File: src/rtl/clip_ctrl_if.sv
// Bundles the line-clip controller's handshake and data signals.
// Points are packed as {x, y}, each a signed CW-bit coordinate.
//  in_*    : line input (valid/ready) from the upstream producer
//  clip_*  : current endpoints and outcodes to, and results from, the combinational clip step
//  out_*   : clipped line output (valid/ready) to the rasteriser
//  rej_cnt : saturating rejected-line count; iter_ovf: sticky forced-reject flag
// master = controller side, slave = environment side.
interface clip_ctrl_if #(
  parameter int unsigned CW = 16
);
  logic            in_valid;
  logic            in_ready;
  logic [2*CW-1:0] in_p0;
  logic [2*CW-1:0] in_p1;
  logic [2*CW-1:0] clip_p0;
  logic [2*CW-1:0] clip_p1;
  logic [3:0]      clip_oc0;
  logic [3:0]      clip_oc1;
  logic [2*CW-1:0] clip_q0;
  logic [2*CW-1:0] clip_q1;
  logic            clip_accept;
  logic            clip_reject;
  logic            out_valid;
  logic            out_ready;
  logic [2*CW-1:0] out_p0;
  logic [2*CW-1:0] out_p1;
  logic [15:0]     rej_cnt;
  logic            iter_ovf;

  modport master (
    input  in_valid, in_p0, in_p1, clip_q0, clip_q1, clip_accept, clip_reject, out_ready,
    output in_ready, clip_p0, clip_p1, clip_oc0, clip_oc1, out_valid, out_p0, out_p1,
    output rej_cnt, iter_ovf
  );

  modport slave (
    output in_valid, in_p0, in_p1, clip_q0, clip_q1, clip_accept, clip_reject, out_ready,
    input  in_ready, clip_p0, clip_p1, clip_oc0, clip_oc1, out_valid, out_p0, out_p1,
    input  rej_cnt, iter_ovf
  );
endinterface

File: src/rtl/clip_ctrl.sv
// Iterative Cohen-Sutherland line-clip controller.
// Takes a line, computes endpoint outcodes, drives the external combinational clip step and
// loops on its results until accept (line emitted downstream) or reject (line dropped, counted).
// Ports:
//  clk   : system clock, rising edge
//  n_rst : asynchronous active-low reset
//  bus   : clip_ctrl_if.master (line in, clip step out/in, clipped line out, status)
module clip_ctrl #(
  parameter int unsigned CW       = 16,
  parameter int          XMIN     = 0,
  parameter int          XMAX     = 639,
  parameter int          YMIN     = 0,
  parameter int          YMAX     = 479,
  parameter int unsigned MAX_ITER = 4
) (
  input logic         clk,
  input logic         n_rst,
  clip_ctrl_if.master bus
);

  localparam int unsigned IW = (MAX_ITER > 1) ? $clog2(MAX_ITER) : 1;
  localparam logic [IW-1:0] IterLast = IW'(MAX_ITER - 1);

  localparam logic [3:0] OcTop    = 4'b1000;
  localparam logic [3:0] OcBottom = 4'b0100;
  localparam logic [3:0] OcRight  = 4'b0010;
  localparam logic [3:0] OcLeft   = 4'b0001;

  typedef enum logic [1:0] {StIdle, StCode, StStep, StOut} state_e;

  state_e          state_q;
  logic [2*CW-1:0] p0_q, p1_q;
  logic [3:0]      oc0_q, oc1_q;
  logic [IW-1:0]   iter_q;
  logic [2*CW-1:0] out_p0_q, out_p1_q;
  logic [15:0]     rej_cnt_q;
  logic            iter_ovf_q;

  function automatic logic [3:0] outcode(input logic [2*CW-1:0] p);
    logic signed [CW-1:0] x, y;
    x = p[2*CW-1:CW];
    y = p[CW-1:0];
    outcode = '0;
    if (int'(y) > YMAX) outcode |= OcTop;
    if (int'(y) < YMIN) outcode |= OcBottom;
    if (int'(x) > XMAX) outcode |= OcRight;
    if (int'(x) < XMIN) outcode |= OcLeft;
  endfunction

  function automatic logic [15:0] sat_inc(input logic [15:0] v);
    return (v == 16'hFFFF) ? v : v + 16'd1;
  endfunction

  always_ff @(posedge clk or negedge n_rst) begin
    if (!n_rst) begin
      state_q    <= StIdle;
      p0_q       <= '0;
      p1_q       <= '0;
      oc0_q      <= '0;
      oc1_q      <= '0;
      iter_q     <= '0;
      out_p0_q   <= '0;
      out_p1_q   <= '0;
      rej_cnt_q  <= '0;
      iter_ovf_q <= 1'b0;
    end else begin
      unique case (state_q)
        StIdle: begin
          if (bus.in_valid) begin
            p0_q    <= bus.in_p0;
            p1_q    <= bus.in_p1;
            iter_q  <= '0;
            state_q <= StCode;
          end
        end
        StCode: begin
          oc0_q   <= outcode(p0_q);
          oc1_q   <= outcode(p1_q);
          state_q <= StStep;
        end
        StStep: begin
          // Reject has priority over accept; forced reject once the pass budget is spent.
          if (bus.clip_reject) begin
            rej_cnt_q <= sat_inc(rej_cnt_q);
            state_q   <= StIdle;
          end else if (bus.clip_accept) begin
            out_p0_q <= bus.clip_q0;
            out_p1_q <= bus.clip_q1;
            state_q  <= StOut;
          end else if (iter_q == IterLast) begin
            rej_cnt_q  <= sat_inc(rej_cnt_q);
            iter_ovf_q <= 1'b1;
            state_q    <= StIdle;
          end else begin
            p0_q    <= bus.clip_q0;
            p1_q    <= bus.clip_q1;
            iter_q  <= iter_q + 1'b1;
            state_q <= StCode;
          end
        end
        StOut: begin
          if (bus.out_ready) state_q <= StIdle;
        end
        default: state_q <= StIdle;
      endcase
    end
  end

  assign bus.in_ready  = (state_q == StIdle);
  assign bus.out_valid = (state_q == StOut);
  assign bus.clip_p0   = p0_q;
  assign bus.clip_p1   = p1_q;
  assign bus.clip_oc0  = oc0_q;
  assign bus.clip_oc1  = oc1_q;
  assign bus.out_p0    = out_p0_q;
  assign bus.out_p1    = out_p1_q;
  assign bus.rej_cnt   = rej_cnt_q;
  assign bus.iter_ovf  = iter_ovf_q;

endmodule

File: src/flat_wrapper.sv
// flat-port wrapper written by rule: the top's interface ports become plain ports
module clip_ctrl_flat 
#(
  parameter int unsigned CW       = 16,
  parameter int          XMIN     = 0,
  parameter int          XMAX     = 639,
  parameter int          YMIN     = 0,
  parameter int          YMAX     = 479,
  parameter int unsigned MAX_ITER = 4
)
  (clk, n_rst, bus_in_valid, bus_in_p0, bus_in_p1, bus_clip_q0, bus_clip_q1, bus_clip_accept, bus_clip_reject, bus_out_ready, bus_in_ready, bus_clip_p0, bus_clip_p1, bus_clip_oc0, bus_clip_oc1, bus_out_valid, bus_out_p0, bus_out_p1, bus_rej_cnt, bus_iter_ovf);
  clip_ctrl_if #(.CW(CW)) bus_i ();
  input logic clk;
  input logic n_rst;
  input wire logic [$bits(bus_i.in_valid)-1:0] bus_in_valid;
  input wire logic [$bits(bus_i.in_p0)-1:0] bus_in_p0;
  input wire logic [$bits(bus_i.in_p1)-1:0] bus_in_p1;
  input wire logic [$bits(bus_i.clip_q0)-1:0] bus_clip_q0;
  input wire logic [$bits(bus_i.clip_q1)-1:0] bus_clip_q1;
  input wire logic [$bits(bus_i.clip_accept)-1:0] bus_clip_accept;
  input wire logic [$bits(bus_i.clip_reject)-1:0] bus_clip_reject;
  input wire logic [$bits(bus_i.out_ready)-1:0] bus_out_ready;
  output wire logic [$bits(bus_i.in_ready)-1:0] bus_in_ready;
  output wire logic [$bits(bus_i.clip_p0)-1:0] bus_clip_p0;
  output wire logic [$bits(bus_i.clip_p1)-1:0] bus_clip_p1;
  output wire logic [$bits(bus_i.clip_oc0)-1:0] bus_clip_oc0;
  output wire logic [$bits(bus_i.clip_oc1)-1:0] bus_clip_oc1;
  output wire logic [$bits(bus_i.out_valid)-1:0] bus_out_valid;
  output wire logic [$bits(bus_i.out_p0)-1:0] bus_out_p0;
  output wire logic [$bits(bus_i.out_p1)-1:0] bus_out_p1;
  output wire logic [$bits(bus_i.rej_cnt)-1:0] bus_rej_cnt;
  output wire logic [$bits(bus_i.iter_ovf)-1:0] bus_iter_ovf;
  assign bus_i.in_valid = bus_in_valid;
  assign bus_i.in_p0 = bus_in_p0;
  assign bus_i.in_p1 = bus_in_p1;
  assign bus_i.clip_q0 = bus_clip_q0;
  assign bus_i.clip_q1 = bus_clip_q1;
  assign bus_i.clip_accept = bus_clip_accept;
  assign bus_i.clip_reject = bus_clip_reject;
  assign bus_i.out_ready = bus_out_ready;
  assign bus_in_ready = bus_i.in_ready;
  assign bus_clip_p0 = bus_i.clip_p0;
  assign bus_clip_p1 = bus_i.clip_p1;
  assign bus_clip_oc0 = bus_i.clip_oc0;
  assign bus_clip_oc1 = bus_i.clip_oc1;
  assign bus_out_valid = bus_i.out_valid;
  assign bus_out_p0 = bus_i.out_p0;
  assign bus_out_p1 = bus_i.out_p1;
  assign bus_rej_cnt = bus_i.rej_cnt;
  assign bus_iter_ovf = bus_i.iter_ovf;
  clip_ctrl #(.CW(CW), .XMIN(XMIN), .XMAX(XMAX), .YMIN(YMIN), .YMAX(YMAX), .MAX_ITER(MAX_ITER)) u_core (.clk(clk), .n_rst(n_rst), .bus(bus_i));
endmodule
File: config.mk
export PLATFORM = asap7
export DESIGN_NAME = clip_ctrl_flat
export DESIGN_NICKNAME = d
export VERILOG_FILES = /design/src/rtl/clip_ctrl_if.sv /design/src/rtl/clip_ctrl.sv /design/src/flat_wrapper.sv
export SDC_FILE = /design/constraint.sdc
export NUM_CORES = 1
export LEC_CHECK = 0
export ABC_CLOCK_PERIOD_IN_PS = 250
export BUFFER_PORTS_ARGS = -buffer_cell BUFx2_ASAP7_75t_R
export CORE_MARGIN = 0.75
export CORE_UTILIZATION = 53
export CORNER = BC
export CTS_BUF_LIST = BUFx16f_ASAP7_75t_R
export DETAILED_ROUTE_END_ITERATION = 10
export HOLD_SLACK_MARGIN = 12.0
export PLACE_DENSITY = 0.83
export SKIP_CTS_REPAIR_TIMING = 1
export SLEW_MARGIN = 30
export SYNTH_ARGS = -nofsm -noshare
export SYNTH_HDL_FRONTEND = slang
export SYNTH_SLANG_ARGS = --single-unit
export TNS_END_PERCENT = 20
File: constraint.sdc
# times in ps, capacitances in fF
create_clock -name clk -period 250 [get_ports clk]
set_input_delay 75 -clock clk [delete_from_list [all_inputs] [get_ports clk]]
set_output_delay 75 -clock clk [all_outputs]
set_load 5 [all_outputs]
==> impl_metrics.csv, run 1 <==
group,metric,value,unit
die,die-area,265,um2
global_route,grt_max_degree,45,
clocking,clkSlewWorstSetupHoldPaths,11,ps
setup_path,critPathLaunchType,"flop",
clocking,cts_root_buffer,"BUFx16f",
detailed_routing,vias,9618,
flow_run,max-cap-violations,0,
detailed_routing,wl,2900,um
synth,syn_avg_cell_area,0.136,um2
detailed_routing,drt_iter0_drc,173,
setup_path,r2r_cells,6,
detailed_routing,wl_per_cell,2.06,um
setup_path,path_class,"reg2out",
clocking,cts.sinks,157,
final_layout,diodes,0,
setup_path,required,175,ps
final_layout,fin_cells,1402,
timing,drv_slew,0,
timing,worst_slew_pin_slew,104,ps
pwr,ir_drop,11000,uV
setup_path,worstPathMaxFanout,8,
synth,synth.ff_latch_count,157,
final_layout,finish.utilization,70.9,%
clocking,clock_latency,47,ps
worst_hold_path,hold_class,"in2async",
setup_path,worstPathArrival,161,ps
global_route,grt.total_usage,13.2,%
timing,finalHoldViolCount,0,
die,start_util,53.8,%
status,status,"finished clean",
synth,netlist_instances,849,
placement,gp_congestion,0.605,
timing,fmax,4240,MHz
clocking,numCtsBuffers,17,
pwr,power.density,39600,nW/um2
clocking,htree_num_levels,4,
global_route,grt_pass1_wl,4460,um
die,dieHeight,16.3,um
timing,period_share,94.4,%
final_layout,area_delta_synth_final,31.9,%
die,die_w,16.3,um
timing,slew_headroom,67.4,%
detailed_routing,ant_nets,0,
placement,hpwl,2180,um
timing,skew,5.38,ps
detailed_routing,firstDrtPassIters,3,
synth,synth_area,116,um2
timing,setup_viol,0,
final_layout,design_area,152,um2
placement,placed_area,146,um2
global_route,overflow,0,
die,fp-row-count,54,
synth,ys_warn_count,1,
global_route,grt_pass1_vias,8922,
timing,fin_crit,236,ps
die,pin_count,289,
die,core_area,215,um2
timing,rsz0062_at_grt,"false",
detailed_routing,vias_per_cell,6.86,
final_layout,layout.nets,1416,
placement,dp.cells,1371,
setup_path,critPathCaptureType,"output port",
timing,fin_setup_tns,0,ps
pwr,leakagePower,78.8,nW
final_layout,drive_above_1_share,39.0,%
clocking,cts.path.max_buffers,2,
synth,seq_area_frac_synth,51.5,%
placement,port_buffers,288,
clocking,cts_tree,"done",
detailed_routing,drc,0,
synth,yosys.cell_types.count,32,
final_layout,fillers,1160,
[critical path, cell delays in order, from the launching register on]
cell,delay (ps)
DFFASRHQNx1,63
AND2x2,29
BUFx2,20
[layer usage]
metal  routed length [um]  up-vias  GRT usage (%)
M7                      0        -              0
M6                      0        0              0
M5                    133        0           3.97
M4                    451      180           4.90
M3                   1400      927           26.4
M2                    914     5049           29.9
M1                      -     3462              -
[sequential cells by signal (all words and copies together) (netlist names)]
| name | flops |
|---|---|
| u_core.state_q | 2 |
| u_core.bus.out_p0 | 32 |
| u_core.bus.iter_ovf | 1 |
| u_core.bus.clip_oc1 | 4 |
| u_core.bus.out_p1 | 32 |
| u_core.bus.clip_p1 | 32 |
| u_core.bus.clip_oc0 | 4 |
| u_core.iter_q | 2 |
| u_core.bus.rej_cnt | 16 |
| u_core.bus.clip_p0 | 32 |
[power breakdown]
part           switching (mW)  leakage [nW]  internal (mW)
clock network           0.439          6.39          0.650
registers               0.215          18.6           1.60
logic                    1.84          53.8           1.28
[layout make-up]
type	instances	area (um2)	share of cell area (%)
inverter	160	7.03	4.61
clock buffer	17	5.45	3.58
multi-input combinational	474	45.0	29.5
timing repair buffer	315	24.1	15.8
tie	157	6.87	4.50
clock inverter	14	1.37	0.899
sequential	157	59.5	39.0
tap	108	3.15	2.07
[Yosys cell counts, drive strengths merged]
master,number,area (um2)
AO32,1,0.117
OAI22,2,0.292
AO22,2,0.262
OR5,3,0.350
OA211,1,0.117
XNOR2,12,1.98
TIEHI,1,0.0437
AND2,66,5.77
OR2,1,0.0875
OAI21,3,0.350
OR4,9,0.962
NAND2,5,0.437
OA21,72,7.35
AND4,6,0.627
NOR3,3,0.481
AND3,129,11.3
NAND3,1,0.292
DFFASRHQN,157,59.5
OR3,75,6.62
INV,160,7.01
BUF,57,4.18
AND5,3,0.350
NOR2,6,0.525
AOI21,3,0.350
AO21,71,6.21
[cell usage in the layout (no fill, tap or decap), drive strengths merged]
cell type / synthesis / layout
BUF: 57 / 332
INV: 160 / 173
DFFASRHQN: 157 / 157
TIEHI: 1 / 157
AND3: 129 / 129
OR3: 75 / 75
OA21: 72 / 72
AO21: 71 / 71
AND2: 66 / 66
XNOR2: 12 / 12
OR4: 9 / 9
NOR2: 6 / 6
AND4: 6 / 6
NAND2: 5 / 5
OAI21: 3 / 3
AND5: 3 / 3
NOR3: 3 / 3
OR5: 3 / 3
AOI21: 3 / 3
OAI22: 2 / 2
AO22: 2 / 2
OR2: 1 / 1
AO32: 1 / 1
OA211: 1 / 1
NAND3: 1 / 1
CKINVDC: 0 / 1
[stage by stage]
step	setup slack [ps]	power (mW)	hold slack [ps]
global placement	25.7	4.92	38.0
detailed placement	23.4	4.95	38.2
CTS	13.1	6.04	35.5
finish	14.0	6.03	33.5
global route	9.79	6.19	33.8
floorplan	42.9	4.16	36.9
[path summary, 6_finish.rpt]
check / start / to / slack (ps)
setup / recovery: u_core.state_q[0]$_DFFE_PN0P_ / bus_in_ready / 14
hold / removal: n_rst / u_core.bus.out_p1[20]$_DFFE_PN0P_ / 33
setup reg to reg: u_core.state_q[1]$_DFFE_PN0P_ / u_core.bus.clip_p1[19]$_DFFE_PN0P_ / 22
hold reg to reg: u_core.bus.clip_oc0[1]$_DFFE_PN0P_ / u_core.bus.clip_oc0[1]$_DFFE_PN0P_ / 38
max in group asynchronous: n_rst / u_core.bus.clip_oc0[0]$_DFFE_PN0P_ / 140
min in group clk: bus_in_valid / u_core.iter_q[1]$_DFFE_PN0P_ / 37
[kinds of logic after synthesis]
kind of cell	count (synthesis)	share of synthesized area, %
DFF	157	51.5
buffers and inverters	217	9.69
xor gates and xnor gates	12	1.72
and+or+nand+nor	307	24.0
other	1	0.0378
AOI/OAI and AO/OA	155	13.0
Power figures use the tool's default switching activity.
==> inputs of run 2 (changes only) <==
CELL_PAD_IN_SITES_DETAIL_PLACEMENT = 1   (was default)
CELL_PAD_IN_SITES_GLOBAL_PLACEMENT = 2   (was default)
CORE_UTILIZATION = 33   (was 53)
PLACE_DENSITY = default   (was 0.83)
PLACE_DENSITY_LB_ADDON = 0.1   (was default)
==> run 2 against run 1 <==
Compared with the run above: maximum frequency shrank 3.6%; wire length grew 15%; clock power is essentially flat; clock-buffer cell count is the same; sequential cell count is the same; first-iteration DRC count shrank 3.5%; global-route usage shrank 3.3 points; sequential share of layout area shrank 0.17 points; hold slack gained 3.1 ps; cell area grew 0.45%.
==> impl_metrics.csv, run 2 (synthesis gave the netlist of run 1 again) <==
group,metric,value,unit
setup_path,path_class,"reg2out",
pwr,power_frac_clock,17.9,%
clocking,htree_num_levels,4,
detailed_routing,firstDrtPassIters,3,
clocking,cts.path.max_buffers,2,
detailed_routing,ant_nets,0,
final_layout,layout.nets,1418,
detailed_routing,wl_m2,1340,um
setup_path,crit_slowest_cell,"DFFASRHQNx1",
global_route,grt_max_degree,53,
detailed_routing,wl_per_cell,2.33,um
flow_run,max-cap-violations,0,
final_layout,diodes,0,
setup_path,required,175,ps
final_layout,final_cell_mix,"BUFx2, INVx1, DFFASRHQNx1, TIEHIx1, AND3x1",
setup_path,worstPathMaxFanout,8,
setup_path,rrSetupSlack,31,ps
timing,skew,5.74,ps
die,core_area,348,um2
placement,placed_area,147,um2
setup_path,critPathLaunchType,"flop",
timing,fin_crit,245,ps
setup_path,worstPathArrival,170,ps
timing,rsz0062_at_grt,"false",
clocking,cts_tree,"done",
worst_hold_path,worstHoldStart,"bus_in_valid",
timing,setup_ws,5.21,ps
pwr,ir_drop,9230,uV
placement,dpl_worst_slack,22.8,ps
pwr,leakagePower,78.8,nW
timing,fin_setup_tns,0,ps
pwr,p_switching,2.49,mW
detailed_routing,drc,0,
placement,dp.cells,1403,
timing,period_share,97.9,%
final_layout,design_area,153,um2
detailed_routing,vias_per_cell,6.53,
final_layout,finish.utilization,44.0,%
setup_path,crit_chain,"AND2x2 > BUFx2",
placement,gp_congestion,0.560,
final_layout,drive_above_1_share,39.0,%
timing,slew_headroom,59.7,%
clocking,cts.sinks,157,
final_layout,final_common_cell,"BUFx2",
global_route,overflow,0,
die,die_w,20.2,um
pwr,power.density,39400,nW/um2
setup_path,setup.worst_path.start,"u_core.state_q[0]$_DFFE_PN0P_",
pwr,swShare,41.4,%
placement,port_buffers,288,
clocking,clock_latency,50,ps
timing,setup_viol,0,
global_route,grt_pass1_wl,5050,um
timing,finalHoldViolCount,0,
detailed_routing,vias,9368,
die,fp-row-count,69,
setup_path,rr_startpoint,"u_core.state_q[1]$_DFFE_PN0P_",
die,start_util,33.2,%
pwr,seq_power_share,30.1,%
detailed_routing,wl_m4,321,um
die,pin_count,289,
detailed_routing,wl,3340,um
die,die-area,409,um2
timing,worst_slew_pin_slew,129,ps
final_layout,area_delta_synth_final,32.5,%
timing,drv_slew,0,
placement,hpwl,2460,um
global_route,grt.total_usage,9.96,%
die,dieHeight,20.2,um
timing,fmax,4090,MHz
setup_path,critPathCaptureType,"output port",
clocking,clkSlewWorstSetupHoldPaths,11,ps
clocking,cts_root_buffer,"BUFx16f",
worst_hold_path,hold_class,"in2reg",
global_route,grt_pass1_vias,9104,
clocking,numCtsBuffers,17,
setup_path,cp_slowest_stage_delay,69,ps
pwr,p_comb_share,52.0,%
detailed_routing,drt_iter0_drc,167,
status,status,"finished clean",
detailed_routing,wl_m3,1510,um
pwr,p_int,3.53,mW
final_layout,fin_cells,1434,
## run 2: cell type report
type | instances | area (um2)
inverters | 160 | 7.03
tie cells | 157 | 6.87
multi-input cells | 474 | 45.0
clock buffers | 17 | 5.45
clock inverters | 14 | 0.991
flip-flops and latches | 157 | 59.5
well taps | 138 | 4.02
repair buffers | 317 | 24.2
fillers | 2342 | 195
## run 2: final timing paths
path                                                 endpoint  cells after the start
max in group asynchronous   u_core.bus.out_p0[31]$_DFFE_PN0P_                      2
hold / removal                   u_core.iter_q[1]$_DFFE_PN0P_                      2
setup / recovery                                 bus_in_ready                      2
min in group asynchronous   u_core.bus.out_p1[17]$_DFFE_PN0P_                      1
setup reg to reg            u_core.bus.clip_p0[8]$_DFFE_PN0P_                      5
hold reg to reg            u_core.bus.clip_oc0[1]$_DFFE_PN0P_                      1
## run 2: routing by layer
layer	vias to the layer above	share of wire, %	global-route usage [%]
M4	181	9.6	4.33
M3	538	45	18.5
M7	-	0	0
M5	0	5.0	3.44
M2	5186	40	22.9
M6	0	0	0
M1	3463	-	-
## run 2: critical path, delay by kind of cell (launching register included)
family | cells | cell delay (ps)
flip-flops | 1 | 69
AND/OR/NAND/NOR | 1 | 30
buffers and inverters | 1 | 21
## run 2: power by group through the flow
stage                     Sequential (mW)  Clock (mW)  Combinational (mW)
after floorplan                      1.80           0                2.36
after global placement               1.83           0                3.15
after detailed placement             1.84           0                3.15
after CTS                            1.82        1.09                3.16
after global routing                 1.84        1.12                3.28
final                                1.82        1.08                3.13
## run 2: stage by stage
stage | hold WS (ps) | power [mW]
after floorplan | 36.9 | 4.16
after global placement | 37.9 | 4.98
after detailed placement | 38.2 | 4.99
after CTS | 34.5 | 6.07
after global routing | 35.6 | 6.23
final | 36.6 | 6.03
==> inputs of run 3 (changes only) <==
CORE_ASPECT_RATIO = 0.75   (was default)
==> run 3 against run 2 <==
Compared with the run above: register-to-register slack worse by 13 ps; setup slack better by 1.2 ps; utilization up 0.14 points; clock skew is 0.76 ps lower; combinational power is essentially flat; via count is 1.7% higher; clock-buffer cell count did not move; global-route usage up 0.32 points; critical endpoint unchanged.
==> impl_metrics.csv, run 3 (synthesis gave the netlist of run 1 again) <==
group,metric,value,unit
status,status,"finished clean",
timing,fin_setup_tns,0,ps
pwr,swShare,41.4,%
setup_path,rrSetupSlack,18,ps
timing,slew_headroom,53.7,%
setup_path,worstPathArrival,169,ps
die,pin_count,289,
final_layout,final_cell_mix,"BUFx2, INVx1, DFFASRHQNx1, TIEHIx1, AND3x1",
die,start_util,33.6,%
clocking,clkSlewWorstSetupHoldPaths,10,ps
timing,fmax,4110,MHz
setup_path,path_class,"reg2out",
clocking,clock_latency,48,ps
timing,setup_viol,0,
pwr,p_switching,2.49,mW
final_layout,fin_cells,1408,
setup_path,r2r_end,"u_core.bus.out_p1[31]$_DFFE_PN0P_",
worst_hold_path,hold_class,"in2async",
clocking,cts_root_buffer,"BUFx16f",
clocking,cts_tree,"done",
detailed_routing,drc,0,
setup_path,critPathCaptureType,"output port",
placement,dp.cells,1378,
timing,period_share,97.4,%
die,fp-row-count,59,
global_route,grt_pass1_vias,9368,
clocking,htree_num_levels,4,
final_layout,drive_above_1_share,38.9,%
pwr,power.density,39600,nW/um2
final_layout,area_delta_synth_final,31.4,%
clocking,cts.path.max_buffers,2,
setup_path,r2r_cells,5,
final_layout,fillers,2338,
timing,rsz0062_at_grt,"false",
die,dieHeight,17.7,um
clocking,cts.sinks,157,
setup_path,required,175,ps
global_route,grt_pass1_wl,5220,um
detailed_routing,wl_per_cell,2.47,um
detailed_routing,vias_per_cell,6.76,
timing,skew,4.98,ps
global_route,grt.total_usage,10.3,%
setup_path,rr_startpoint,"u_core.state_q[1]$_DFFE_PN0P_",
final_layout,layout.nets,1413,
die,core_area,344,um2
timing,finalHoldViolCount,0,
timing,worst_slew_pin_slew,148,ps
die,die-area,409,um2
pwr,leakagePower,78.0,nW
die,die_w,23.1,um
final_layout,diodes,0,
pwr,ir_drop,15600,uV
detailed_routing,ant_nets,0,
pwr,p_comb_share,52.5,%
final_layout,final_common_cell,"BUFx2",
detailed_routing,wl,3480,um
placement,hpwl,2540,um
global_route,overflow,0,
timing,fin_crit,244,ps
clocking,numCtsBuffers,17,
timing,drv_slew,0,
pwr,seq_power_share,30.0,%
detailed_routing,firstDrtPassIters,4,
detailed_routing,drt_iter0_drc,184,
pwr,power_frac_clock,17.5,%
placement,port_buffers,288,
global_route,grt_max_degree,64,
setup_path,critPathLaunchType,"flop",
flow_run,max-cap-violations,0,
placement,gp_congestion,0.553,
setup_path,worstPathMaxFanout,40,
pwr,p_int,3.52,mW
detailed_routing,vias,9525,
## run 3: cell type report
cell class              count  area (um2)  area share (%)
clock buffers              17        5.45            3.59
multi-input cells         474        45.0            29.6
clock inverters            13       0.787           0.518
inverters                 160        7.03            4.63
well taps                 118        3.44            2.27
tie cells                 157        6.87            4.52
repair buffers            312        23.8            15.6
flip-flops and latches    157        59.5            39.2
## run 3: power by group through the flow
| stage | logic, mW | registers, mW | clock network (mW) |
|---|---|---|---|
| final | 3.16 | 1.81 | 1.05 |
| after global routing | 3.30 | 1.83 | 1.10 |
| after CTS | 3.18 | 1.81 | 1.07 |
| after detailed placement | 3.17 | 1.83 | 0 |
| after global placement | 3.17 | 1.82 | 0 |
| after floorplan | 2.36 | 1.80 | 0 |
## run 3: worst max-delay path by stage
stage / from / end / slack [ps] / depth (start not counted)
2_1_floorplan: bus_clip_reject / u_core.bus.clip_p0[31]$_DFFE_PN0P_ / 43 / 7
3_3_place_gp: bus_clip_accept / u_core.bus.out_p1[31]$_DFFE_PN0P_ / 23 / 4
3_5_place_dp: bus_clip_accept / u_core.bus.out_p0[31]$_DFFE_PN0P_ / 22 / 4
4_1_cts: u_core.state_q[0]$_DFFE_PN0P_ / bus_in_ready / -1 / 3
5_1_grt: u_core.state_q[0]$_DFFE_PN0P_ / bus_in_ready / 0.8 / 3
6_report: u_core.state_q[0]$_DFFE_PN0P_ / bus_in_ready / 6 / 3
## run 3: per-stage QoR
step                      power (mW)  util [%]  instance area (um2)  hold slack [ps]  worst slack [ps]
after floorplan                 4.16         -                  122             36.9              42.9
after global placement          4.99      42.3                  146             38.3              23.1
after detailed placement        5.00      42.3                  146             38.6              21.5
after CTS                       6.06      44.1                  152             30.7             -1.43
after global routing            6.23      44.1                  152             29.9             0.808
final                           6.02      44.1                  152             28.5              6.40
## run 3: worst max-delay path, cell delays in order (launching register included)
cell and delay (ps):
DFFASRHQNx1 48, BUFx10 28, AND2x2 24, BUFx2 20
## run 3: routing by layer
layer	GRT usage [%]	wire length, um
M7	0	0
M6	0	0
M5	3.66	180
M4	4.43	338
M3	18.3	1500
M2	24.7	1450
